This design was run with modified .lib files in place of the original ASAP7 PDK's. Gate delays, capacitances and power were changed (see the excerpt below), so these are not the results of the original ASAP7. The PDK's .lef, .gds and wire RC files are unchanged.

**src/rtl/dcm_prog_pkg.sv**
```systemverilog
// ============================================================================
// Module : dcm_prog_pkg
// Brief  : Shared states, frame constants and field conversion for dcm_prog_rx.
// Rev    : 1.0
// ============================================================================
`default_nettype none

package dcm_prog_pkg;

    typedef enum logic [2:0] {
        ST_IDLE  = 3'd0,
        ST_SEL   = 3'd1,
        ST_SHIFT = 3'd2,
        ST_END   = 3'd3,
        ST_DRAIN = 3'd4,
        ST_GOCHK = 3'd5,
        ST_APPLY = 3'd6
    } state_t;

    localparam int   LOAD_BITS = 10;
    localparam int   DATA_BITS = 8;
    localparam logic SEL_D     = 1'b0;
    localparam logic SEL_M     = 1'b1;

    // Frames carry value-1 so that 256 fits in the 8-bit field.
    function automatic logic [8:0] field_to_val(input logic [DATA_BITS-1:0] field);
        return {1'b0, field} + 9'd1;
    endfunction

endpackage

`default_nettype wire

```
**src/rtl/dcm_prog_shift.sv**
```systemverilog
// ============================================================================
// Module : dcm_prog_shift
// Brief  : 8-bit LSB-first shift register with bit counter and done flag.
// Rev    : 1.0
// ============================================================================
`default_nettype none

module dcm_prog_shift
    import dcm_prog_pkg::*;
(
    input  logic                 clk,
    input  logic                 rst,
    input  logic                 clr_i,
    input  logic                 en_i,
    input  logic                 bit_i,
    output logic [DATA_BITS-1:0] data_o,
    output logic                 last_o,
    output logic                 done_o
);

    localparam int CW = $clog2(DATA_BITS);

    logic [DATA_BITS-1:0] data_q;
    logic [CW-1:0]        cnt_q;
    logic                 done_q;

    always_ff @(posedge clk or posedge rst) begin
        if (rst) begin
            data_q <= '0;
            cnt_q  <= '0;
            done_q <= 1'b0;
        end else if (clr_i) begin
            cnt_q  <= '0;
            done_q <= 1'b0;
        end else if (en_i) begin
            // First bit received ends up in bit 0 after all shifts.
            data_q <= {bit_i, data_q[DATA_BITS-1:1]};
            cnt_q  <= cnt_q + CW'(1);
            if (last_o) begin
                done_q <= 1'b1;
            end
        end
    end

    assign last_o = (cnt_q == CW'(DATA_BITS - 1));
    assign data_o = data_q;
    assign done_o = done_q;

endmodule

`default_nettype wire

```
**src/rtl/dcm_prog_rx.sv**
```systemverilog
// ============================================================================
// Module : dcm_prog_rx
// Brief  : DCM_CLKGEN serial programming responder (load-D/load-M/GO frames).
//          Optional build macro: DCMPROG_RANGE_CHECK_EN rejects M=1 loads.
// Rev    : 1.0
// ============================================================================
`default_nettype none

module dcm_prog_rx
    import dcm_prog_pkg::*;
#(
    parameter int DEFAULT_M    = 31,
    parameter int DEFAULT_D    = 21,
    parameter int APPLY_CYCLES = 16
) (
    input  logic       clk,
    input  logic       rst,
    input  logic       progen,
    input  logic       progdata,
    output logic       progdone,
    output logic [8:0] mult,
    output logic [8:0] div,
    output logic       locked,
    output logic       apply,
    output logic       frame_err
);

    state_t         state_q;
    logic           sel_q;
    logic [8:0]     staged_m_q;
    logic [8:0]     staged_d_q;
    logic [8:0]     mult_q;
    logic [8:0]     div_q;
    logic [7:0]     cnt_q;
    logic           progdone_q;
    logic           locked_q;
    logic           apply_q;
    logic           frame_err_q;
    logic           busy_err_q;

    logic [DATA_BITS-1:0] w_field;
    logic                 w_shift_last;
    logic                 w_shift_done;
    logic                 w_shift_clr;
    logic                 w_shift_en;

    assign w_shift_clr = (state_q == ST_SEL);
    assign w_shift_en  = (state_q == ST_SHIFT) && progen;

    dcm_prog_shift u_shift (
        .clk    (clk),
        .rst    (rst),
        .clr_i  (w_shift_clr),
        .en_i   (w_shift_en),
        .bit_i  (progdata),
        .data_o (w_field),
        .last_o (w_shift_last),
        .done_o (w_shift_done)
    );

    always_ff @(posedge clk or posedge rst) begin
        if (rst) begin
            state_q     <= ST_IDLE;
            sel_q       <= SEL_D;
            staged_m_q  <= 9'(DEFAULT_M);
            staged_d_q  <= 9'(DEFAULT_D);
            mult_q      <= 9'(DEFAULT_M);
            div_q       <= 9'(DEFAULT_D);
            cnt_q       <= '0;
            progdone_q  <= 1'b1;
            locked_q    <= 1'b1;
            apply_q     <= 1'b0;
            frame_err_q <= 1'b0;
            busy_err_q  <= 1'b0;
        end else begin
            apply_q     <= 1'b0;
            frame_err_q <= 1'b0;
            case (state_q)
                ST_IDLE: begin
                    if (progen) begin
                        state_q <= progdata ? ST_SEL : ST_GOCHK;
                    end
                end
                ST_SEL: begin
                    if (progen) begin
                        sel_q   <= progdata;
                        state_q <= ST_SHIFT;
                    end else begin
                        frame_err_q <= 1'b1;
                        state_q     <= ST_IDLE;
                    end
                end
                ST_SHIFT: begin
                    if (!progen) begin
                        frame_err_q <= 1'b1;
                        state_q     <= ST_IDLE;
                    end else if (w_shift_last) begin
                        state_q <= ST_END;
                    end
                end
                ST_END: begin
                    if (progen) begin
                        frame_err_q <= 1'b1;
                        state_q     <= ST_DRAIN;
                    end else begin
                        state_q <= ST_IDLE;
                        if (!w_shift_done) begin
                            frame_err_q <= 1'b1;
                        end else if (sel_q == SEL_D) begin
                            staged_d_q <= field_to_val(w_field);
                        end else begin
`ifdef DCMPROG_RANGE_CHECK_EN
                            if (w_field == '0) begin
                                frame_err_q <= 1'b1;
                            end else begin
                                staged_m_q <= field_to_val(w_field);
                            end
`else
                            staged_m_q <= field_to_val(w_field);
`endif
                        end
                    end
                end
                ST_DRAIN: begin
                    if (!progen) begin
                        state_q <= ST_IDLE;
                    end
                end
                ST_GOCHK: begin
                    if (progen) begin
                        frame_err_q <= 1'b1;
                        state_q     <= ST_DRAIN;
                    end else begin
                        progdone_q <= 1'b0;
                        locked_q   <= 1'b0;
                        busy_err_q <= 1'b0;
                        cnt_q      <= 8'(APPLY_CYCLES);
                        state_q    <= ST_APPLY;
                        // With a one-cycle apply window the commit lands here.
                        if (APPLY_CYCLES == 1) begin
                            mult_q  <= staged_m_q;
                            div_q   <= staged_d_q;
                            apply_q <= 1'b1;
                        end
                    end
                end
                ST_APPLY: begin
                    if (progen && !busy_err_q) begin
                        frame_err_q <= 1'b1;
                        busy_err_q  <= 1'b1;
                    end
                    if (cnt_q == 8'd1) begin
                        progdone_q <= 1'b1;
                        locked_q   <= 1'b1;
                        state_q    <= (busy_err_q || progen) ? ST_DRAIN : ST_IDLE;
                    end else begin
                        cnt_q <= cnt_q - 8'd1;
                        if (cnt_q == 8'd2) begin
                            mult_q  <= staged_m_q;
                            div_q   <= staged_d_q;
                            apply_q <= 1'b1;
                        end
                    end
                end
                default: begin
                    state_q <= ST_IDLE;
                end
            endcase
        end
    end

    assign progdone  = progdone_q;
    assign mult      = mult_q;
    assign div       = div_q;
    assign locked    = locked_q;
    assign apply     = apply_q;
    assign frame_err = frame_err_q;

endmodule

`default_nettype wire

```
**config.mk**
```make
export PLATFORM = asap7
export DESIGN_NAME = dcm_prog_rx
export DESIGN_NICKNAME = d
export VERILOG_FILES = /design/src/rtl/dcm_prog_pkg.sv /design/src/rtl/dcm_prog_shift.sv /design/src/rtl/dcm_prog_rx.sv
export SDC_FILE = /design/constraint.sdc
export NUM_CORES = 1
export LEC_CHECK = 0
export ABC_AREA = 1
export BC_NLDM_LIB_FILES = /design/modified/asap7sc7p5t_AO_RVT_FF_nldm_211120.lib /design/modified/asap7sc7p5t_INVBUF_RVT_FF_nldm_220122.lib /design/modified/asap7sc7p5t_OA_RVT_FF_nldm_211120.lib /design/modified/asap7sc7p5t_SIMPLE_RVT_FF_nldm_211120.lib /design/modified/asap7sc7p5t_SEQ_RVT_FF_nldm_220123.lib
export CORE_MARGIN = 0.75
export CORE_UTILIZATION = 55
export CORNER = BC
export CTS_CLUSTER_SIZE = 12
export DETAILED_ROUTE_END_ITERATION = 12
export DONT_BUFFER_PORTS = 1
export PLACE_DENSITY = 0.86
export SYNTH_ARGS = -nofsm -noshare
export SYNTH_HDL_FRONTEND = slang
export SYNTH_SLANG_ARGS = --single-unit
```
**constraint.sdc**
```tcl
# times in ps, capacitances in fF
create_clock -name clk -period 184 [get_ports clk]
set_clock_uncertainty 20 [all_clocks]
set_input_delay 36.8 -clock clk [delete_from_list [all_inputs] [get_ports clk]]
set_output_delay 36.8 -clock clk [all_outputs]
set_load 2 [all_outputs]
```
**asap7_excerpts/config.mk**
```make
# From asap7/config.mk (excerpt)
# A value set with ?= is a default, which the design's own settings replace.
export DONT_USE_CELLS          = *x1p*_ASAP7* *xp*_ASAP7*
export DONT_USE_CELLS          += SDF* ICG*
export IO_PLACER_H             ?= M4
export IO_PLACER_V             ?= M5
export MIN_ROUTING_LAYER       ?= M2
export MIN_CLK_ROUTING_LAYER   ?= M4
export MAX_ROUTING_LAYER       ?= M7
```
**asap7_excerpts/tech.lef**
```lef
# From asap7/lef/asap7_tech_1x_201209.lef (excerpt)
LAYER M2
  TYPE ROUTING ;
  DIRECTION HORIZONTAL ;
  WIDTH 0.018 ;
  PITCH 0.045 0.036 ;
END M2
LAYER M3
  TYPE ROUTING ;
  DIRECTION VERTICAL ;
  PITCH 0.036 ;
  WIDTH 0.018 ;
END M3
LAYER M4
  TYPE ROUTING ;
  DIRECTION HORIZONTAL ;
  PITCH 0.048 ;
  WIDTH 0.024 ;
END M4
LAYER M5
  TYPE ROUTING ;
  DIRECTION VERTICAL ;
  PITCH 0.048 ;
  WIDTH 0.024 ;
END M5
LAYER M6
  TYPE ROUTING ;
  DIRECTION HORIZONTAL ;
  PITCH 0.064 ;
  WIDTH 0.032 ;
END M6
LAYER M7
  TYPE ROUTING ;
  DIRECTION VERTICAL ;
  PITCH 0.064 ;
  WIDTH 0.032 ;
  TYPE ROUTING ;
  DIRECTION VERTICAL ;
END M7
# From asap7/lef/asap7sc7p5t_28_R_1x_220121a.lef (excerpt)
SITE asap7sc7p5t
  CLASS CORE ;
  SIZE 0.054 BY 0.270 ;
END asap7sc7p5t
```
**asap7_excerpts/setRC.tcl**
```tcl
# From asap7/setRC.tcl (excerpt)
# kohm/um and fF/um, for estimates until the routed wires are extracted.
set_layer_rc -layer M2 -resistance 4.62311E-02 -capacitance 1.84542E-01
set_layer_rc -layer M3 -resistance 3.63251E-02 -capacitance 1.53955E-01
set_layer_rc -layer M4 -resistance 2.03083E-02 -capacitance 1.89434E-01
set_layer_rc -layer M5 -resistance 1.93005E-02 -capacitance 1.71593E-01
set_layer_rc -layer M6 -resistance 1.18619E-02 -capacitance 1.76146E-01
set_layer_rc -layer M7 -resistance 1.25311E-02 -capacitance 1.47030E-01
set_wire_rc -signal -resistance 3.23151E-02 -capacitance 1.73323E-01
set_wire_rc -clock -resistance 5.13971E-02 -capacitance 1.44549E-01
```
**asap7_excerpts/modified/cells.lib**
```liberty
/* Modified .lib (not the original ASAP7 values) */
/* An excerpt, not the whole library; the values are the modified ones that the flow read. It holds,
   for a selection of cell families, the type with the most total area after synthesis (run 1). Some
   cells of the worst setup path after synthesis (run 1) are included. Some of that path's arcs have
   their delay table, with only the index points near the path's slews and loads. Of an arc's
   conditions, only those that set its delay on the path are kept. The other tables are samples, cut
   to their first index points. All files have the units and conditions of the first. Everything
   else is left out. */
/* /design/modified/asap7sc7p5t_AO_RVT_FF_nldm_211120.lib (modified) */
library (asap7sc7p5t_AO_RVT_FF_nldm_211120) {
  delay_model : table_lookup;
  capacitive_load_unit (1,ff);
  leakage_power_unit : "1pW";
  time_unit : "1ps";
  voltage_unit : "1V";
  nom_voltage : 0.77;
  lu_table_template (delay_template_7x7_x1) {
    variable_1 : input_net_transition;
    variable_2 : total_output_net_capacitance;
  }
  cell (AO21x1_ASAP7_75t_R) {
    area : 0.08748;
    leakage_power () {
      value : 157.469;
    }
    pin (Y) {
      direction : output;
      function : "(A1 * A2) + (B)";
      timing () {
        related_pin : "B";
        timing_sense : positive_unate;
        timing_type : combinational;
        when : "(!A1 * A2)";
        cell_fall (delay_template_7x7_x1) {
          index_1 ("20, 40");
          index_2 ("0.72, 1.44, 2.88");
          values ( \
            "16.0066, 17.9482, 21.2957", \
            "18.8448, 20.8606, 24.2769" \
          );
        }
      }
    }
    pin (A1) {
      direction : input;
      capacitance : 0.644808;
    }
    pin (A2) {
      direction : input;
      capacitance : 0.65954;
    }
    pin (B) {
      direction : input;
      capacitance : 0.659842;
    }
  }
}
/* /design/modified/asap7sc7p5t_INVBUF_RVT_FF_nldm_220122.lib (modified) */
library (asap7sc7p5t_INVBUF_RVT_FF_nldm_211120) {
  lu_table_template (delay_template_7x7_x1) {
    variable_1 : input_net_transition;
    variable_2 : total_output_net_capacitance;
  }
  cell (BUFx2_ASAP7_75t_R) {
    area : 0.0729;
    pin (Y) {
      direction : output;
      function : "A";
      timing () {
        related_pin : "A";
        timing_sense : positive_unate;
        timing_type : combinational;
        cell_fall (delay_template_7x7_x1) {
          index_1 ("5, 10");
          index_2 ("5.76, 11.52");
          values ( \
            "17.6731, 23.9903", \
            "19.1385, 25.4538" \
          );
        }
      }
    }
    pin (A) {
      direction : input;
      capacitance : 0.438552;
    }
  }
  cell (BUFx4f_ASAP7_75t_R) {
    area : 0.11664;
    leakage_power () {
      value : 471.423;
    }
    pin (Y) {
      direction : output;
      function : "A";
    }
    pin (A) {
      direction : input;
      capacitance : 0.828362;
    }
  }
  cell (INVx1_ASAP7_75t_R) {
    area : 0.04374;
    leakage_power () {
      value : 82.8451;
    }
    pin (Y) {
      direction : output;
      function : "!A";
      timing () {
        related_pin : "A";
        timing_sense : negative_unate;
        timing_type : combinational;
        cell_rise (delay_template_7x7_x1) {
          index_1 ("10, 20");
          index_2 ("1.44, 2.88");
          values ( \
            "6.9302, 9.94468", \
            "9.12813, 12.6987" \
          );
        }
      }
    }
    pin (A) {
      direction : input;
      capacitance : 0.676879;
    }
  }
}
/* /design/modified/asap7sc7p5t_OA_RVT_FF_nldm_211120.lib (modified) */
library (asap7sc7p5t_OA_RVT_FF_nldm_211120) {
  lu_table_template (delay_template_7x7_x1) {
    variable_1 : input_net_transition;
    variable_2 : total_output_net_capacitance;
  }
  power_lut_template (power_template_7x7_x1) {
    variable_1 : input_transition_time;
    variable_2 : total_output_net_capacitance;
  }
  cell (OAI21x1_ASAP7_75t_R) {
    area : 0.11664;
    leakage_power () {
      value : 215.2;
    }
    pin (Y) {
      direction : output;
      function : "(!A1 * !A2) + (!B)";
      timing () {
        related_pin : "A2";
        timing_sense : negative_unate;
        timing_type : combinational;
        cell_rise (delay_template_7x7_x1) {
          index_1 ("10, 20");
          index_2 ("0.72, 1.44, 2.88");
          values ( \
            "6.5977, 8.02613, 10.8087", \
            "7.96672, 9.59835, 12.6066" \
          );
        }
      }
      internal_power () {
        related_pin : "B";
        when : "(!A1 * A2)";
        rise_power (power_template_7x7_x1) {
          index_1 ("5, 10");
          index_2 ("0.72, 1.44");
          values ( \
            "0.66353, 0.67636", \
            "0.648159, 0.6559" \
          );
        }
      }
    }
    pin (A1) {
      direction : input;
      capacitance : 0.978976;
    }
    pin (A2) {
      direction : input;
      capacitance : 0.852347;
    }
    pin (B) {
      direction : input;
      capacitance : 1.08932;
    }
  }
}
/* /design/modified/asap7sc7p5t_SIMPLE_RVT_FF_nldm_211120.lib (modified) */
library (asap7sc7p5t_SIMPLE_RVT_FF_nldm_250407) {
  lu_table_template (delay_template_7x7) {
    variable_1 : input_net_transition;
    variable_2 : total_output_net_capacitance;
  }
  power_lut_template (power_template_7x7) {
    variable_1 : input_transition_time;
    variable_2 : total_output_net_capacitance;
  }
  cell (AND3x1_ASAP7_75t_R) {
    area : 0.08748;
    cell_leakage_power : 116.713;
    leakage_power () {
      value : 116.713;
    }
    pin (Y) {
      direction : output;
      function : "(A * B * C)";
      timing () {
        related_pin : "A";
        timing_sense : positive_unate;
        timing_type : combinational;
        cell_rise (delay_template_7x7) {
          index_1 ("5, 10, 20");
          index_2 ("0.72, 1.44");
          values ( \
            "20.2033, 23.4869", \
            "21.814, 25.0793", \
            "25.0067, 28.2891" \
          );
        }
      }
    }
    pin (A) {
      direction : input;
      capacitance : 0.646789;
    }
    pin (B) {
      direction : input;
      capacitance : 0.606323;
    }
    pin (C) {
      direction : input;
      capacitance : 0.638963;
    }
  }
  cell (NAND2x1_ASAP7_75t_R) {
    area : 0.08748;
    cell_leakage_power : 143.125;
    leakage_power () {
      value : 143.125;
    }
    pin (Y) {
      direction : output;
      function : "(!A) + (!B)";
      timing () {
        related_pin : "A";
        timing_sense : negative_unate;
        timing_type : combinational;
        cell_rise (delay_template_7x7) {
          index_1 ("40, 80");
          index_2 ("1.44, 2.88");
          values ( \
            "26.2273, 33.3388", \
            "35.734, 45.1005" \
          );
        }
      }
    }
    pin (A) {
      direction : input;
      capacitance : 0.755286;
    }
    pin (B) {
      direction : input;
      capacitance : 0.756385;
    }
  }
  cell (NOR2x1_ASAP7_75t_R) {
    area : 0.08748;
    cell_leakage_power : 126.609;
    leakage_power () {
      value : 126.609;
    }
    pin (Y) {
      direction : output;
      function : "(!A * !B)";
      timing () {
        related_pin : "B";
        timing_sense : negative_unate;
        timing_type : combinational;
        cell_fall (delay_template_7x7) {
          index_1 ("10, 20, 40, 80");
          index_2 ("0.72, 1.44, 2.88, 5.76");
          values ( \
            "7.37749, 9.43521, 13.0824, 20.1551", \
            "9.1627, 11.8836, 16.2347, 23.4118", \
            "11.5608, 15.0976, 20.8077, 29.6963", \
            "14.7334, 19.3865, 26.8929, 38.6688" \
          );
        }
      }
      internal_power () {
        related_pin : "B";
        rise_power (power_template_7x7) {
          index_1 ("5, 10");
          index_2 ("0.72, 1.44");
          values ( \
            "0.681849, 0.697607", \
            "0.66433, 0.677397" \
          );
        }
      }
    }
    pin (A) {
      direction : input;
      capacitance : 0.904235;
    }
    pin (B) {
      direction : input;
      capacitance : 0.916478;
    }
  }
  cell (OR4x1_ASAP7_75t_R) {
    area : 0.10206;
    cell_leakage_power : 165.262;
    leakage_power () {
      value : 165.262;
    }
    pin (Y) {
      direction : output;
      function : "(A) + (B) + (C) + (D)";
      timing () {
        related_pin : "A";
        timing_sense : positive_unate;
        timing_type : combinational;
        cell_rise (delay_template_7x7) {
          index_1 ("5, 10");
          index_2 ("0.72, 1.44, 2.88");
          values ( \
            "8.86081, 10.6903, 14.1214", \
            "10.1269, 11.9586, 15.3997" \
          );
        }
      }
    }
    pin (A) {
      direction : input;
      capacitance : 0.505836;
    }
    pin (B) {
      direction : input;
      capacitance : 0.472507;
    }
    pin (C) {
      direction : input;
      capacitance : 0.471497;
    }
    pin (D) {
      direction : input;
      capacitance : 0.485441;
    }
  }
  cell (TIEHIx1_ASAP7_75t_R) {
    area : 0.04374;
    cell_leakage_power : 2.2313;
    leakage_power () {
      value : 2.2313;
    }
    pin (H) {
      direction : output;
      function : "1";
    }
  }
  cell (XOR2x2_ASAP7_75t_R) {
    area : 0.16038;
    cell_leakage_power : 279.164;
    leakage_power () {
      value : 279.164;
    }
    pin (Y) {
      direction : output;
      function : "(A * !B) + (!A * B)";
      timing () {
        related_pin : "A";
        timing_sense : non_unate;
        timing_type : combinational;
        cell_rise (delay_template_7x7) {
          index_1 ("5, 10");
          index_2 ("1.44, 2.88");
          values ( \
            "26.0527, 28.9684", \
            "27.7076, 30.628" \
          );
        }
      }
    }
    pin (A) {
      direction : input;
      capacitance : 1.01574;
    }
    pin (B) {
      direction : input;
      capacitance : 1.10337;
    }
  }
}
/* /design/modified/asap7sc7p5t_SEQ_RVT_FF_nldm_220123.lib (modified) */
library (asap7sc7p5t_SEQ_RVT_FF_nldm_220123) {
  lu_table_template (delay_template_7x7) {
    variable_1 : input_net_transition;
    variable_2 : total_output_net_capacitance;
  }
  power_lut_template (passive_power_template_7x1) {
    variable_1 : input_transition_time;
  }
  cell (DFFASRHQNx1_ASAP7_75t_R) {
    area : 0.37908;
    leakage_power () {
      value : 274.566;
    }
    pin (QN) {
      direction : output;
      function : "IQN";
      timing () {
        related_pin : "CLK";
        timing_sense : non_unate;
        timing_type : rising_edge;
        cell_fall (delay_template_7x7) {
          index_1 ("5, 10");
          index_2 ("1.44, 2.88, 5.76");
          values ( \
            "48.9332, 56.5755, 68.2318", \
            "50.7933, 58.4363, 70.0891" \
          );
        }
      }
    }
    pin (CLK) {
      direction : input;
      capacitance : 0.367301;
      internal_power () {
        when : "(!D * !RESETN * !SETN * !QN)";
        rise_power (passive_power_template_7x1) {
          index_1 ("5, 10");
          values ( \
            "0.511785, 0.50438" \
          );
        }
      }
    }
    pin (D) {
      direction : input;
      capacitance : 0.455103;
    }
    pin (RESETN) {
      direction : input;
      capacitance : 0.586124;
    }
    pin (SETN) {
      direction : input;
      capacitance : 0.850056;
    }
    ff (IQN,IQNN) {
      clear : "!SETN";
      clocked_on : "CLK";
      next_state : "!D";
      preset : "!RESETN";
    }
  }
}
```
# results with the modified .lib
The excerpt's cells in the synthesized netlist (run 1)

Cells by type:

| cell                          | number | total area (um^2) |
|---|---|---|
| DFFASRHQNx1                   | 64     | 24.261 |
| OAI21x1                       | 42     | 4.899 |
| NOR2x1                        | 39     | 3.412 |
| AO21x1                        | 30     | 2.624 |
| INVx1                         | 60     | 2.624 |
| NAND2x1                       | 29     | 2.537 |
| XOR2x2                        | 4      | 0.642 |
| BUFx4f                        | 5      | 0.583 |
| OR4x1                         | 4      | 0.408 |
| AND3x1                        | 3      | 0.262 |
| BUFx2                         | 3      | 0.219 |
| TIEHIx1                       | 1      | 0.044 |
| types not in the excerpt (17) | 53     | 6.313 |
| total                         | 337    | 48.828 |

Slew, load and delay along the worst setup path after synthesis (run 1)

No wires, ideal clock.

Kind: register to register
Launch clock arrival: 0.0 ps

Arc by arc:

| cell        | arc     | transitions | slew at the input (ps) | output load (fF) | arc delay (ps) | output arrival (ps) |
|---|---|---|---|---|---|---|
| DFFASRHQNx1 | CLK->QN | rise->fall  | 0.0                    | 4.20             | 60.0           | 60.0 |
| NAND2x1     | A->Y    | fall->rise  | 40.0                   | 2.49             | 31.4           | 91.5 |
| NOR2x1      | B->Y    | rise->fall  | 36.1                   | 1.34             | 14.0           | 105.5 |
| INVx1       | A->Y    | fall->rise  | 15.9                   | 1.83             | 9.1            | 114.6 |
| NOR2x1      | B->Y    | rise->fall  | 11.8                   | 3.94             | 16.3           | 130.9 |
| AO21x1      | B->Y    | fall->fall  | 25.8                   | 0.44             | 16.1           | 146.9 |
| BUFx2       | A->Y    | fall->fall  | 5.6                    | 5.97             | 18.1           | 165.0 |
| OAI21x1     | A2->Y   | fall->rise  | 16.2                   | 0.46             | 6.9            | 171.9 |

Data arrival time: 171.9 ps
Data required time: 145.8 ps
Slack: -26.1 ps

# results with the modified .lib
==> results.py, run 1 <==
metrics = {
    "die": {
        "rows": 34,
        "pin_count": 26,
        "start_util_pct": 56.6,
        "die_area_um2": 119,
        "core_area_um2": 86.3,
        "die-width_um": 10.9,
        "die_y_um": 10.9,
    },
    "synth": {
        "synth_common_cells": "64 x DFFASRHQNx1, 60 x INVx1, 42 x OAI21x1",
        "synth_most_common_cell": "DFFASRHQNx1",
        "synth_xor_area_share_pct": 1.31,
        "synth_top_cell_by_area": "DFFASRHQNx1",
        "yosys_warnings": 1,
        "synth_comb_area_leader": "compound AO/OA/AOI/OAI gates",
        "synthTopCellsByArea": "DFFASRHQNx1 50%, OAI21x1 10%, NOR2x1 7.0%",
        "seq_area_frac_synth_pct": 49.7,
        "syn_inst": 337,
        "synth_simple_gate_area_share_pct": 18.2,
        "synth_adder_area_share_pct": 0,
        "synth_compound_area_share_pct": 21.3,
        "ys_dominant_reg_cell": "DFFASRHQNx1",
        "yosysTopAreaCellShare_pct": 49.7,
        "synth-seq-cells": 64,
        "syn_avg_cell_area_um2": 0.145,
        "netlist_area_um2": 48.8,
        "synthArstFlopShare_pct": 100,
        "ys_types": 29,
    },
    "setup_path": {
        "crit_type": "flop to flop",
        "start_kind": "flop",
        "cp_max_fo": 13,
        "critPathCaptureType": "flop",
        "cp_data_arrival_time_ps": 193,
        "required_ps": 186,
    },
    "global_routing": {
        "grt_usage_pct": 9.21,
        "grt_pass1_vias": 3129,
        "grt_max_degree": 56,
        "grt.overflow.total": 0,
        "grt_pass1_wl_um": 1450,
    },
    "timing": {
        "worst_pin_slew_ps": 92.5,
        "worst_slack_ps": -6.93,
        "finalMaxSlewViolations": 0,
        "rsz0062_at_grt": "yes",
        "setup_viol": 33,
        "hold_ws_ps": 2.50,
        "clock.fmax_ghz": 5.24,
        "fin_setup_tns_ps": -141,
        "post-route-min-period_ps": 191,
        "hold_viol_final": 0,
        "finalCritPeriodShare_pct": 104,
        "slew_headroom_pct": 71.1,
    },
    "placement": {
        "place_area_um2": 56.3,
        "pre_cts_ws_ps": -6.18,
        "hpwl_um": 570,
        "port_buffers": 0,
        "gp_congestion": 0.566,
    },
    "clock_network": {
        "cts_tree": "built",
        "numCtsBuffers": 9,
        "clk_pin_slew_ps": 18,
        "clock-root-buffer": "BUFx2",
        "h-tree-depth": 3,
        "cts_sinks": 64,
        "clk_latency_ps": 38,
        "clock_tree.buffer_depth": 2,
    },
    "final_layout": {
        "area_growth_pct": 25.9,
        "final_cell_area_um2": 61.5,
        "drive_above_1_share_pct": 28.9,
        "antenna_cells": 0,
        "nets": 480,
        "n_fill_cell": 395,
    },
    "detailed_routing": {
        "wl_per_cell_um": 1.56,
        "route.detailed.drc": 0,
        "postRouteAntennaNets": 0,
        "wirelength_um": 858,
        "drt-vias-per-instance": 6.07,
        "drt_iter0_markers": 77,
        "vias": 3334,
        "drt_first_pass_iters": 2,
    },
    "outcome": {
        "failed_checks": "negative setup slack",
        "status": "finished, violations left",
    },
    "worst_hold_path": {
        "hold_path_class": "input pin to flop",
    },
    "power_and_ir_drop": {
        "irDropWorstVdd_mv": 13.8,
        "p_leak_uw": 0.0729,
        "total_power_uw": 2750,
        "cellPowerDensity_mw_per_mm2": 44700,
    },
    "run": {
        "drv_cap": 0,
    },
}
-- where the power goes --
| group | leakage, uW | internal [uW] | switching [uW] |
|---|---|---|---|
| registers | 0.0100 | 1020 | 109 |
| logic | 0.0597 | 729 | 472 |
| clock network | 0.00309 | 250 | 172 |
| total | 0.0729 | 1990 | 753 |
-- registers in the layout, indices dropped and copies added, names as in the netlist --
| register | count |
|---|---|
| apply | 1 |
| busy_err_q | 1 |
| cnt_q | 8 |
| div | 9 |
| frame_err | 1 |
| locked | 1 |
| mult | 9 |
| sel_q | 1 |
| staged_d_q | 9 |
| staged_m_q | 9 |
| state_q | 3 |
| u_shift.cnt_q | 3 |
| u_shift.data_o | 8 |
| u_shift.done_o | 1 |
-- stage by stage --
stage          utilization, %  cells
6_report                 71.3    549
5_1_grt                  71.3    549
4_1_cts                  69.5    538
3_5_place_dp             65.3    501
3_3_place_gp             65.3    501
2_1_floorplan               -    400
-- critical path: stages, from the launching register on --
cell,delay [ps]
DFFASRHQNx1,59
INVx3,10
NOR2x2,9
INVx2,7
NOR2x2,9
NAND2x2,13
NOR2x2,18
INVx5,12
NAND2x1,12
OAI21x1,5
-- worst paths after layout --
kind,cells after the start,endpoint,slack [ps],startpoint
setup / recovery,9,mult[6],-7,state_q[0]
hold / removal,6,state_q[1],2,progen
setup reg to reg,9,mult[6],-7,state_q[0]
hold reg to reg,1,mult[3],19,staged_m_q[3]
max in group asynchronous,5,locked,79,rst
min in group asynchronous,5,mult[3],6,rst
-- cell type report --
class | count | area (um^2) | share of cell area (%)
sequential | 64 | 24.3 | 39.5
clock inverter | 6 | 0.452 | 0.735
tap | 68 | 1.98 | 3.23
clock buffer | 10 | 1.09 | 1.78
inverter | 66 | 3.09 | 5.03
tie | 64 | 2.80 | 4.55
multi-input combinational | 194 | 20.6 | 33.4
timing repair inverter | 1 | 0.0875 | 0.142
timing repair buffer | 76 | 7.16 | 11.6
-- metal layers --
layer  up-vias  GRT usage [%]  wire, um
M1        1268              -         -
M2        1856           21.5       304
M3         184           18.8       449
M4          26           2.46        85
M5           0           2.35        18
M6           0              0         0
M7           -              0         0
-- repair_timing --
| action | CTS | global route |
|---|---|---|
| setup buffers | 11 | 10 |
| gates cloned | 2 | 0 |
| hold buffers | 8 | 1 |
| resized for setup | 10 | 16 |
| pin swaps | 3 | 5 |
| endpoints found under the hold margin | 86 | 1 |
| endpoints found under the setup margin | 39 | 57 |
-- cells in the final DEF (no fill, tap or decap) --
cell type    Yosys  routed
DFFASRHQNx1     64      64
NAND2x1         29      26
BUFx24           0       1
NAND3x2          0       1
OR2x2            2       2
AOI21x1          7       7
BUFx6f           0      11
NAND2x2          3       6
INVx4            0       4
INVx3            1       2
OA21x2          14      14
AND4x1           1       1
AOI211x1         2       2
AND3x2           0       1
AO21x2           0       1
TIEHIx1          1      64
NOR3x1           3       3
AND3x1           3       2
INVx1           60      59
INVx2            4       6
INVx5            1       2
XOR2x2           4       4
BUFx2            3      18
BUFx3            3      56
OA211x2          1       1
NOR2x2           5       9
OAI21x1         42      42
OAI22x1          1       1
NOR2x1          39      36
OR4x1            4       4
AO21x1          30      29
OR3x1            2       2
-- cell families (layout without fill, tap and decap cells) --
| family | Yosys count | after routing |
|---|---|---|
| flip-flops | 64 | 64 |
| XOR/XNOR | 4 | 4 |
| AND/OR/NAND/NOR | 92 | 93 |
| buffers and inverters | 79 | 159 |
| AO/OA/AOI/OAI | 97 | 97 |
| other | 1 | 64 |
(Power assumes the default switching activity.)
==> inputs of run 2 (changes only) <==
--- a/config.mk
+++ b/config.mk
@@ -13,7 +13,10 @@
 export CTS_CLUSTER_SIZE = 12
 export DETAILED_ROUTE_END_ITERATION = 12
 export DONT_BUFFER_PORTS = 1
+export GPL_ROUTABILITY_DRIVEN = 0
 export PLACE_DENSITY = 0.86
 export SYNTH_ARGS = -nofsm -noshare
 export SYNTH_HDL_FRONTEND = slang
+export SYNTH_HIERARCHICAL = 1
+export SYNTH_MINIMUM_KEEP_SIZE = 0
 export SYNTH_SLANG_ARGS = --single-unit
==> constraint.sdc (replaced) <==
# times in ps, capacitances in fF
create_clock -name clk -period 170 [get_ports clk]
set_clock_uncertainty 20 [all_clocks]
set_input_delay 34 -clock clk [delete_from_list [all_inputs] [get_ports clk]]
set_output_delay 34 -clock clk [all_outputs]
set_load 2 [all_outputs]
# results with the modified .lib
==> results.py, run 2 <==
metrics = {
    "global_routing": {
        "grt_pass1_vias": 3347,
        "grt_max_degree": 53,
        "grt_pass1_wl_um": 1520,
        "grt_usage_pct": 9.63,
        "grt.overflow.total": 0,
    },
    "die": {
        "die-width_um": 11,
        "pin_count": 26,
        "start_util_pct": 57.2,
        "die_area_um2": 121,
        "die_y_um": 11,
        "core_area_um2": 86.8,
        "rows": 34,
    },
    "synth": {
        "netlist_area_um2": 49.6,
        "seq_area_frac_synth_pct": 48.9,
        "yosysTopAreaCellShare_pct": 48.9,
        "syn_inst": 351,
        "yosys_warnings": 33,
        "ys_types": 33,
        "ys_dominant_reg_cell": "DFFASRHQNx1",
        "synth_top_cell_by_area": "DFFASRHQNx1",
        "synth_most_common_cell": "INVx1",
        "synth-seq-cells": 64,
        "synthArstFlopShare_pct": 100,
        "synth_common_cells": "70 x INVx1, 64 x DFFASRHQNx1, 52 x NOR2x1",
        "synthTopCellsByArea": "DFFASRHQNx1 49%, NOR2x1 9.2%, OAI21x1 7.3%",
        "syn_avg_cell_area_um2": 0.141,
    },
    "timing": {
        "post-route-min-period_ps": 209,
        "fin_setup_tns_ps": -1956,
        "finalCritPeriodShare_pct": 123,
        "setup_viol": 64,
        "worst_slack_ps": -38.9,
        "hold_viol_final": 0,
        "hold_ws_ps": 1.04,
        "finalMaxSlewViolations": 0,
        "worst_pin_slew_ps": 105,
        "rsz0062_at_grt": "yes",
        "slew_headroom_pct": 67.1,
        "clock.fmax_ghz": 4.79,
    },
    "final_layout": {
        "final_common_cell": "INVx1",
        "nets": 507,
        "drive_above_1_share_pct": 34.6,
        "fin_util_pct": 75.1,
        "layout_common_cells": "67 x INVx1, 64 x DFFASRHQNx1, 64 x TIEHIx1, 62 x BUFx3, 37 x NOR2x1",
        "antenna_cells": 0,
        "area_growth_pct": 31.3,
    },
    "detailed_routing": {
        "route.detailed.drc": 0,
        "wirelength_um": 918,
        "wl_m2_um": 303,
        "wl_per_cell_um": 1.59,
        "route.m4.wl_um": 83,
        "wl_m3_um": 514,
        "vias": 3448,
        "drt-vias-per-instance": 5.99,
        "drt_first_pass_iters": 2,
        "drt_iter0_markers": 86,
        "postRouteAntennaNets": 0,
        "maxUsedRoutingLayer": "M5",
    },
    "setup_path": {
        "start_kind": "flop",
        "critical-path-slowest-cell": "DFFASRHQNx1",
        "critPathCaptureType": "flop",
        "required_ps": 173,
        "crit_type": "flop to flop",
        "cp_data_arrival_time_ps": 211,
        "crit_chain": "NAND2x2, NOR2x2, NAND2x2, NOR2x2, INVx5, AO21x2",
        "cp_max_fo": 17,
        "slowest_delay_ps": 63,
    },
    "power_and_ir_drop": {
        "cellPowerDensity_mw_per_mm2": 44900,
        "irDropWorstVdd_mv": 13.8,
        "p_leak_uw": 0.0838,
    },
    "clock_network": {
        "numCtsBuffers": 9,
        "clk_pin_slew_ps": 20,
        "clock_tree.buffer_depth": 2,
        "clk_latency_ps": 40,
        "h-tree-depth": 3,
        "cts_sinks": 64,
        "clock-root-buffer": "BUFx2",
        "cts_tree": "built",
    },
    "placement": {
        "hpwl_um": 576,
        "pre_cts_ws_ps": -31.0,
        "port_buffers": 0,
    },
    "worst_hold_path": {
        "hold_path_class": "input pin to asynchronous set/reset pin",
    },
    "outcome": {
        "failed_checks": "negative setup slack",
        "status": "finished, violations left",
    },
    "run": {
        "drv_cap": 0,
    },
}
run 2: area by class of cell:
type	instances	area, um^2
inverter	76	3.57
clock buffer	11	1.53
fill	362	21.6
tie	64	2.80
timing repair inverter	2	0.146
multi-input combinational	197	21.9
tap	68	1.98
timing repair buffer	89	8.63
sequential	64	24.3
clock inverter	5	0.379
run 2: layer usage:
layer,vias to the layer above,GRT usage (%)
M1,1332,-
M2,1902,20.5
M3,195,21.4
M4,19,2.45
M5,0,2.41
M6,0,0
M7,-,0
run 2: kinds of logic (layout without fill, tap and decap cells):
kind of cell,after synthesis,in the layout,share of synthesized area (%)
other cells,2,64,0.176
flops,64,64,48.9
compound gates,95,95,20.5
simple gates,98,98,19.1
buf+inv,88,183,10.1
xor+xnor,4,4,1.29
run 2: path summary, 6_finish.rpt:
path | end | startpoint | cells past startpoint | slack (ps)
max | mult[4] | state_q[0] | 6 | -39
min | sel_q | rst | 5 | 1
max reg2reg | mult[4] | state_q[0] | 6 | -39
min reg2reg | cnt_q[6] | cnt_q[6] | 1 | 22
max in group asynchronous | staged_m_q[3] | rst | 5 | 60
min in group clk | state_q[2] | progen | 4 | 5
run 2: where the power goes:
group / total, uW / internal [uW] / switching [uW]
clock: 584 / 394 / 191
sequential: 1010 / 940 / 74.2
combinational: 1330 / 787 / 543
total: 2930 / 2120 / 808
run 2: critical path, delay by kind of cell, from the launching register on:
kind | cells | cell delay, ps
simple gates | 4 | 76
compound gates | 1 | 15
flops | 1 | 63
buf+inv | 1 | 11
run 2: metrics by stage:
stage / power [uW] / std cells / instance area, um^2
after floorplan: 1810 / 413 / 53.1
after global placement: 2170 / 530 / 59.0
after CTS: 2870 / 572 / 64.4
after detailed placement: 2190 / 530 / 59.0
after global routing: 3000 / 576 / 65.2
final: 2930 / 576 / 65.2
run 2: repair_timing:
action / CTS / global route
setup buffers: 13 / 4
gates cloned: 4 / 0
endpoints found under the hold margin: 79 / 0
hold buffers: 10 / 0
setup endpoints to repair: 64 / 67
resized for setup: 32 / 8
pin swaps: 15 / 4
==> inputs of run 3 (changes only) <==
--- a/config.mk
+++ b/config.mk
@@ -14,7 +14,7 @@
 export DETAILED_ROUTE_END_ITERATION = 12
 export DONT_BUFFER_PORTS = 1
 export GPL_ROUTABILITY_DRIVEN = 0
-export PLACE_DENSITY = 0.86
+export PLACE_DENSITY = 0.83
 export SYNTH_ARGS = -nofsm -noshare
 export SYNTH_HDL_FRONTEND = slang
 export SYNTH_HIERARCHICAL = 1
==> constraint.sdc (replaced) <==
# times in ps, capacitances in fF
create_clock -name clk -period 260 [get_ports clk]
set_clock_uncertainty 20 [all_clocks]
set_input_delay 52 -clock clk [delete_from_list [all_inputs] [get_ports clk]]
set_output_delay 52 -clock clk [all_outputs]
set_load 2 [all_outputs]
# results with the modified .lib
==> results.py, run 3 (synthesized netlist as in run 2, its figures left out) <==
metrics = {
    "outcome": {
        "status": "completed",
    },
    "timing": {
        "setup_viol": 0,
        "slew_headroom_pct": 75.4,
        "clock.fmax_ghz": 4.30,
        "post-route-min-period_ps": 233,
        "hold_viol_final": 0,
        "fin_setup_tns_ps": 0,
        "finalMaxSlewViolations": 0,
        "worst_pin_slew_ps": 78.6,
        "hold_ws_ps": 2.12,
        "rsz0062_at_grt": "no",
        "finalCritPeriodShare_pct": 89.4,
    },
    "die": {
        "die_area_um2": 121,
        "pin_count": 26,
        "start_util_pct": 57.2,
        "core_area_um2": 86.8,
        "rows": 34,
        "die-width_um": 11,
        "die_y_um": 11,
    },
    "power_and_ir_drop": {
        "power.switching_uw": 451,
        "clockPowerShare_pct": 19.0,
        "p_leak_uw": 0.0510,
        "internal_power_uw": 1020,
        "irDropWorstVdd_mv": 7.20,
        "seqPwrFrac_pct": 46.1,
        "p_sw_share_pct": 30.6,
        "power_frac_comb_pct": 34.9,
        "cellPowerDensity_mw_per_mm2": 26700,
    },
    "setup_path": {
        "required_ps": 262,
        "r2r.worst_path.cells": 7,
        "crit_type": "flop to flop",
        "start_kind": "flop",
        "cp_data_arrival_time_ps": 235,
        "cp_max_fo": 15,
        "critPathCaptureType": "flop",
    },
    "final_layout": {
        "area_growth_pct": 10.8,
        "antenna_cells": 0,
        "drive_above_1_share_pct": 15.9,
        "n_fill_cell": 414,
        "layout_common_cells": "70 x INVx1, 64 x DFFASRHQNx1, 64 x TIEHIx1, 52 x NOR2x1, 33 x AO21x1",
        "final_common_cell": "INVx1",
        "nets": 426,
    },
    "detailed_routing": {
        "drt_iter0_markers": 57,
        "drt_first_pass_iters": 4,
        "drt-vias-per-instance": 6.14,
        "wl_per_cell_um": 1.46,
        "vias": 3038,
        "route.detailed.drc": 0,
        "route.m4.wl_um": 74,
        "postRouteAntennaNets": 0,
        "wl_m3_um": 351,
        "wirelength_um": 723,
        "wl_m2_um": 285,
    },
    "clock_network": {
        "numCtsBuffers": 9,
        "h-tree-depth": 3,
        "cts_sinks": 64,
        "hold_buffers": 5,
        "clock-root-buffer": "BUFx2",
        "clock_tree.buffer_depth": 2,
        "clk_pin_slew_ps": 20,
        "clk_latency_ps": 38,
        "cts_setup_buffers": 0,
        "ctsResizeCount": 0,
        "cts_tree": "built",
    },
    "global_routing": {
        "grt_util_m2_pct": 19.7,
        "grt_max_degree": 35,
        "grt.m3_usage_pct": 15.1,
        "grt.overflow.total": 0,
        "grt_pass1_wl_um": 1280,
        "grt_usage_pct": 7.98,
        "grtUsagem4_pct": 2.91,
        "grt_busiest_layer": "M2",
        "grt_pass1_vias": 2744,
    },
    "worst_hold_path": {
        "hold_path_depth": 4,
        "hold_path_class": "input pin to flop",
    },
    "run": {
        "drv_cap": 0,
    },
    "placement": {
        "hpwl_um": 549,
        "port_buffers": 0,
    },
}
[run 3: cell types whose count changed in the layout (fill, tap and decap cells not counted), sizes merged]
| cell | change |
|---|---|
| BUF | -79 |
| INV | -2 |
[run 3: power groups by stage]
stage | logic, uW | clock network, uW | registers [uW]
global route | 538 | 292 | 683
global placement | 501 | 0 | 691
finish | 513 | 280 | 678
floorplan | 494 | 0 | 681
CTS | 513 | 281 | 679
detailed placement | 508 | 0 | 693
[run 3: worst paths after layout]
path	startpoint	end	slack, ps
max	state_q[1]	cnt_q[0]	27
min	progdata	state_q[2]	2
max reg2reg	state_q[1]	cnt_q[0]	27
min reg2reg	cnt_q[6]	cnt_q[6]	21
max in group asynchronous	rst	div[0]	135
min in group asynchronous	rst	u_shift/cnt_q[2]	8
[run 3: cell type report]
class                      instances  area (um^2)  area share (%)
timing repair buffer              10        0.773            1.40
tie                               64         2.80            5.09
clock inverter                     5        0.379           0.689
tap                               68         1.98            3.60
multi-input combinational        197         20.3            36.9
inverter                          76         3.48            6.33
clock buffer                      11         1.06            1.93
sequential                        64         24.3            44.1
[run 3: worst max-delay path, cell delays in order, from the launching register on]
cell         delay, ps
DFFASRHQNx1         68
INVx4                9
NAND2x2             17
NOR2x2              17
INVx2               14
AOI21x1             30
AO21x1              29
AOI21x1              9
[run 3: layer usage]
metal | vias to the layer above | share of wire, %
M4 | 18 | 10
M3 | 167 | 49
M1 | 1171 | -
M2 | 1682 | 39
M7 | - | 0
M6 | 0 | 0
M5 | 0 | 1.5
[run 3: through the flow]
step	cells	area (um^2)	total power, uW	worst slack (ps)	util (%)
global placement	472	53.1	1190	39.1	61.2
CTS	493	54.9	1470	29.3	63.3
finish	495	55.0	1470	27.4	63.4
global route	495	55.0	1510	21.8	63.4
detailed placement	472	53.1	1200	32.4	61.2
floorplan	413	52.4	1170	48.1	-
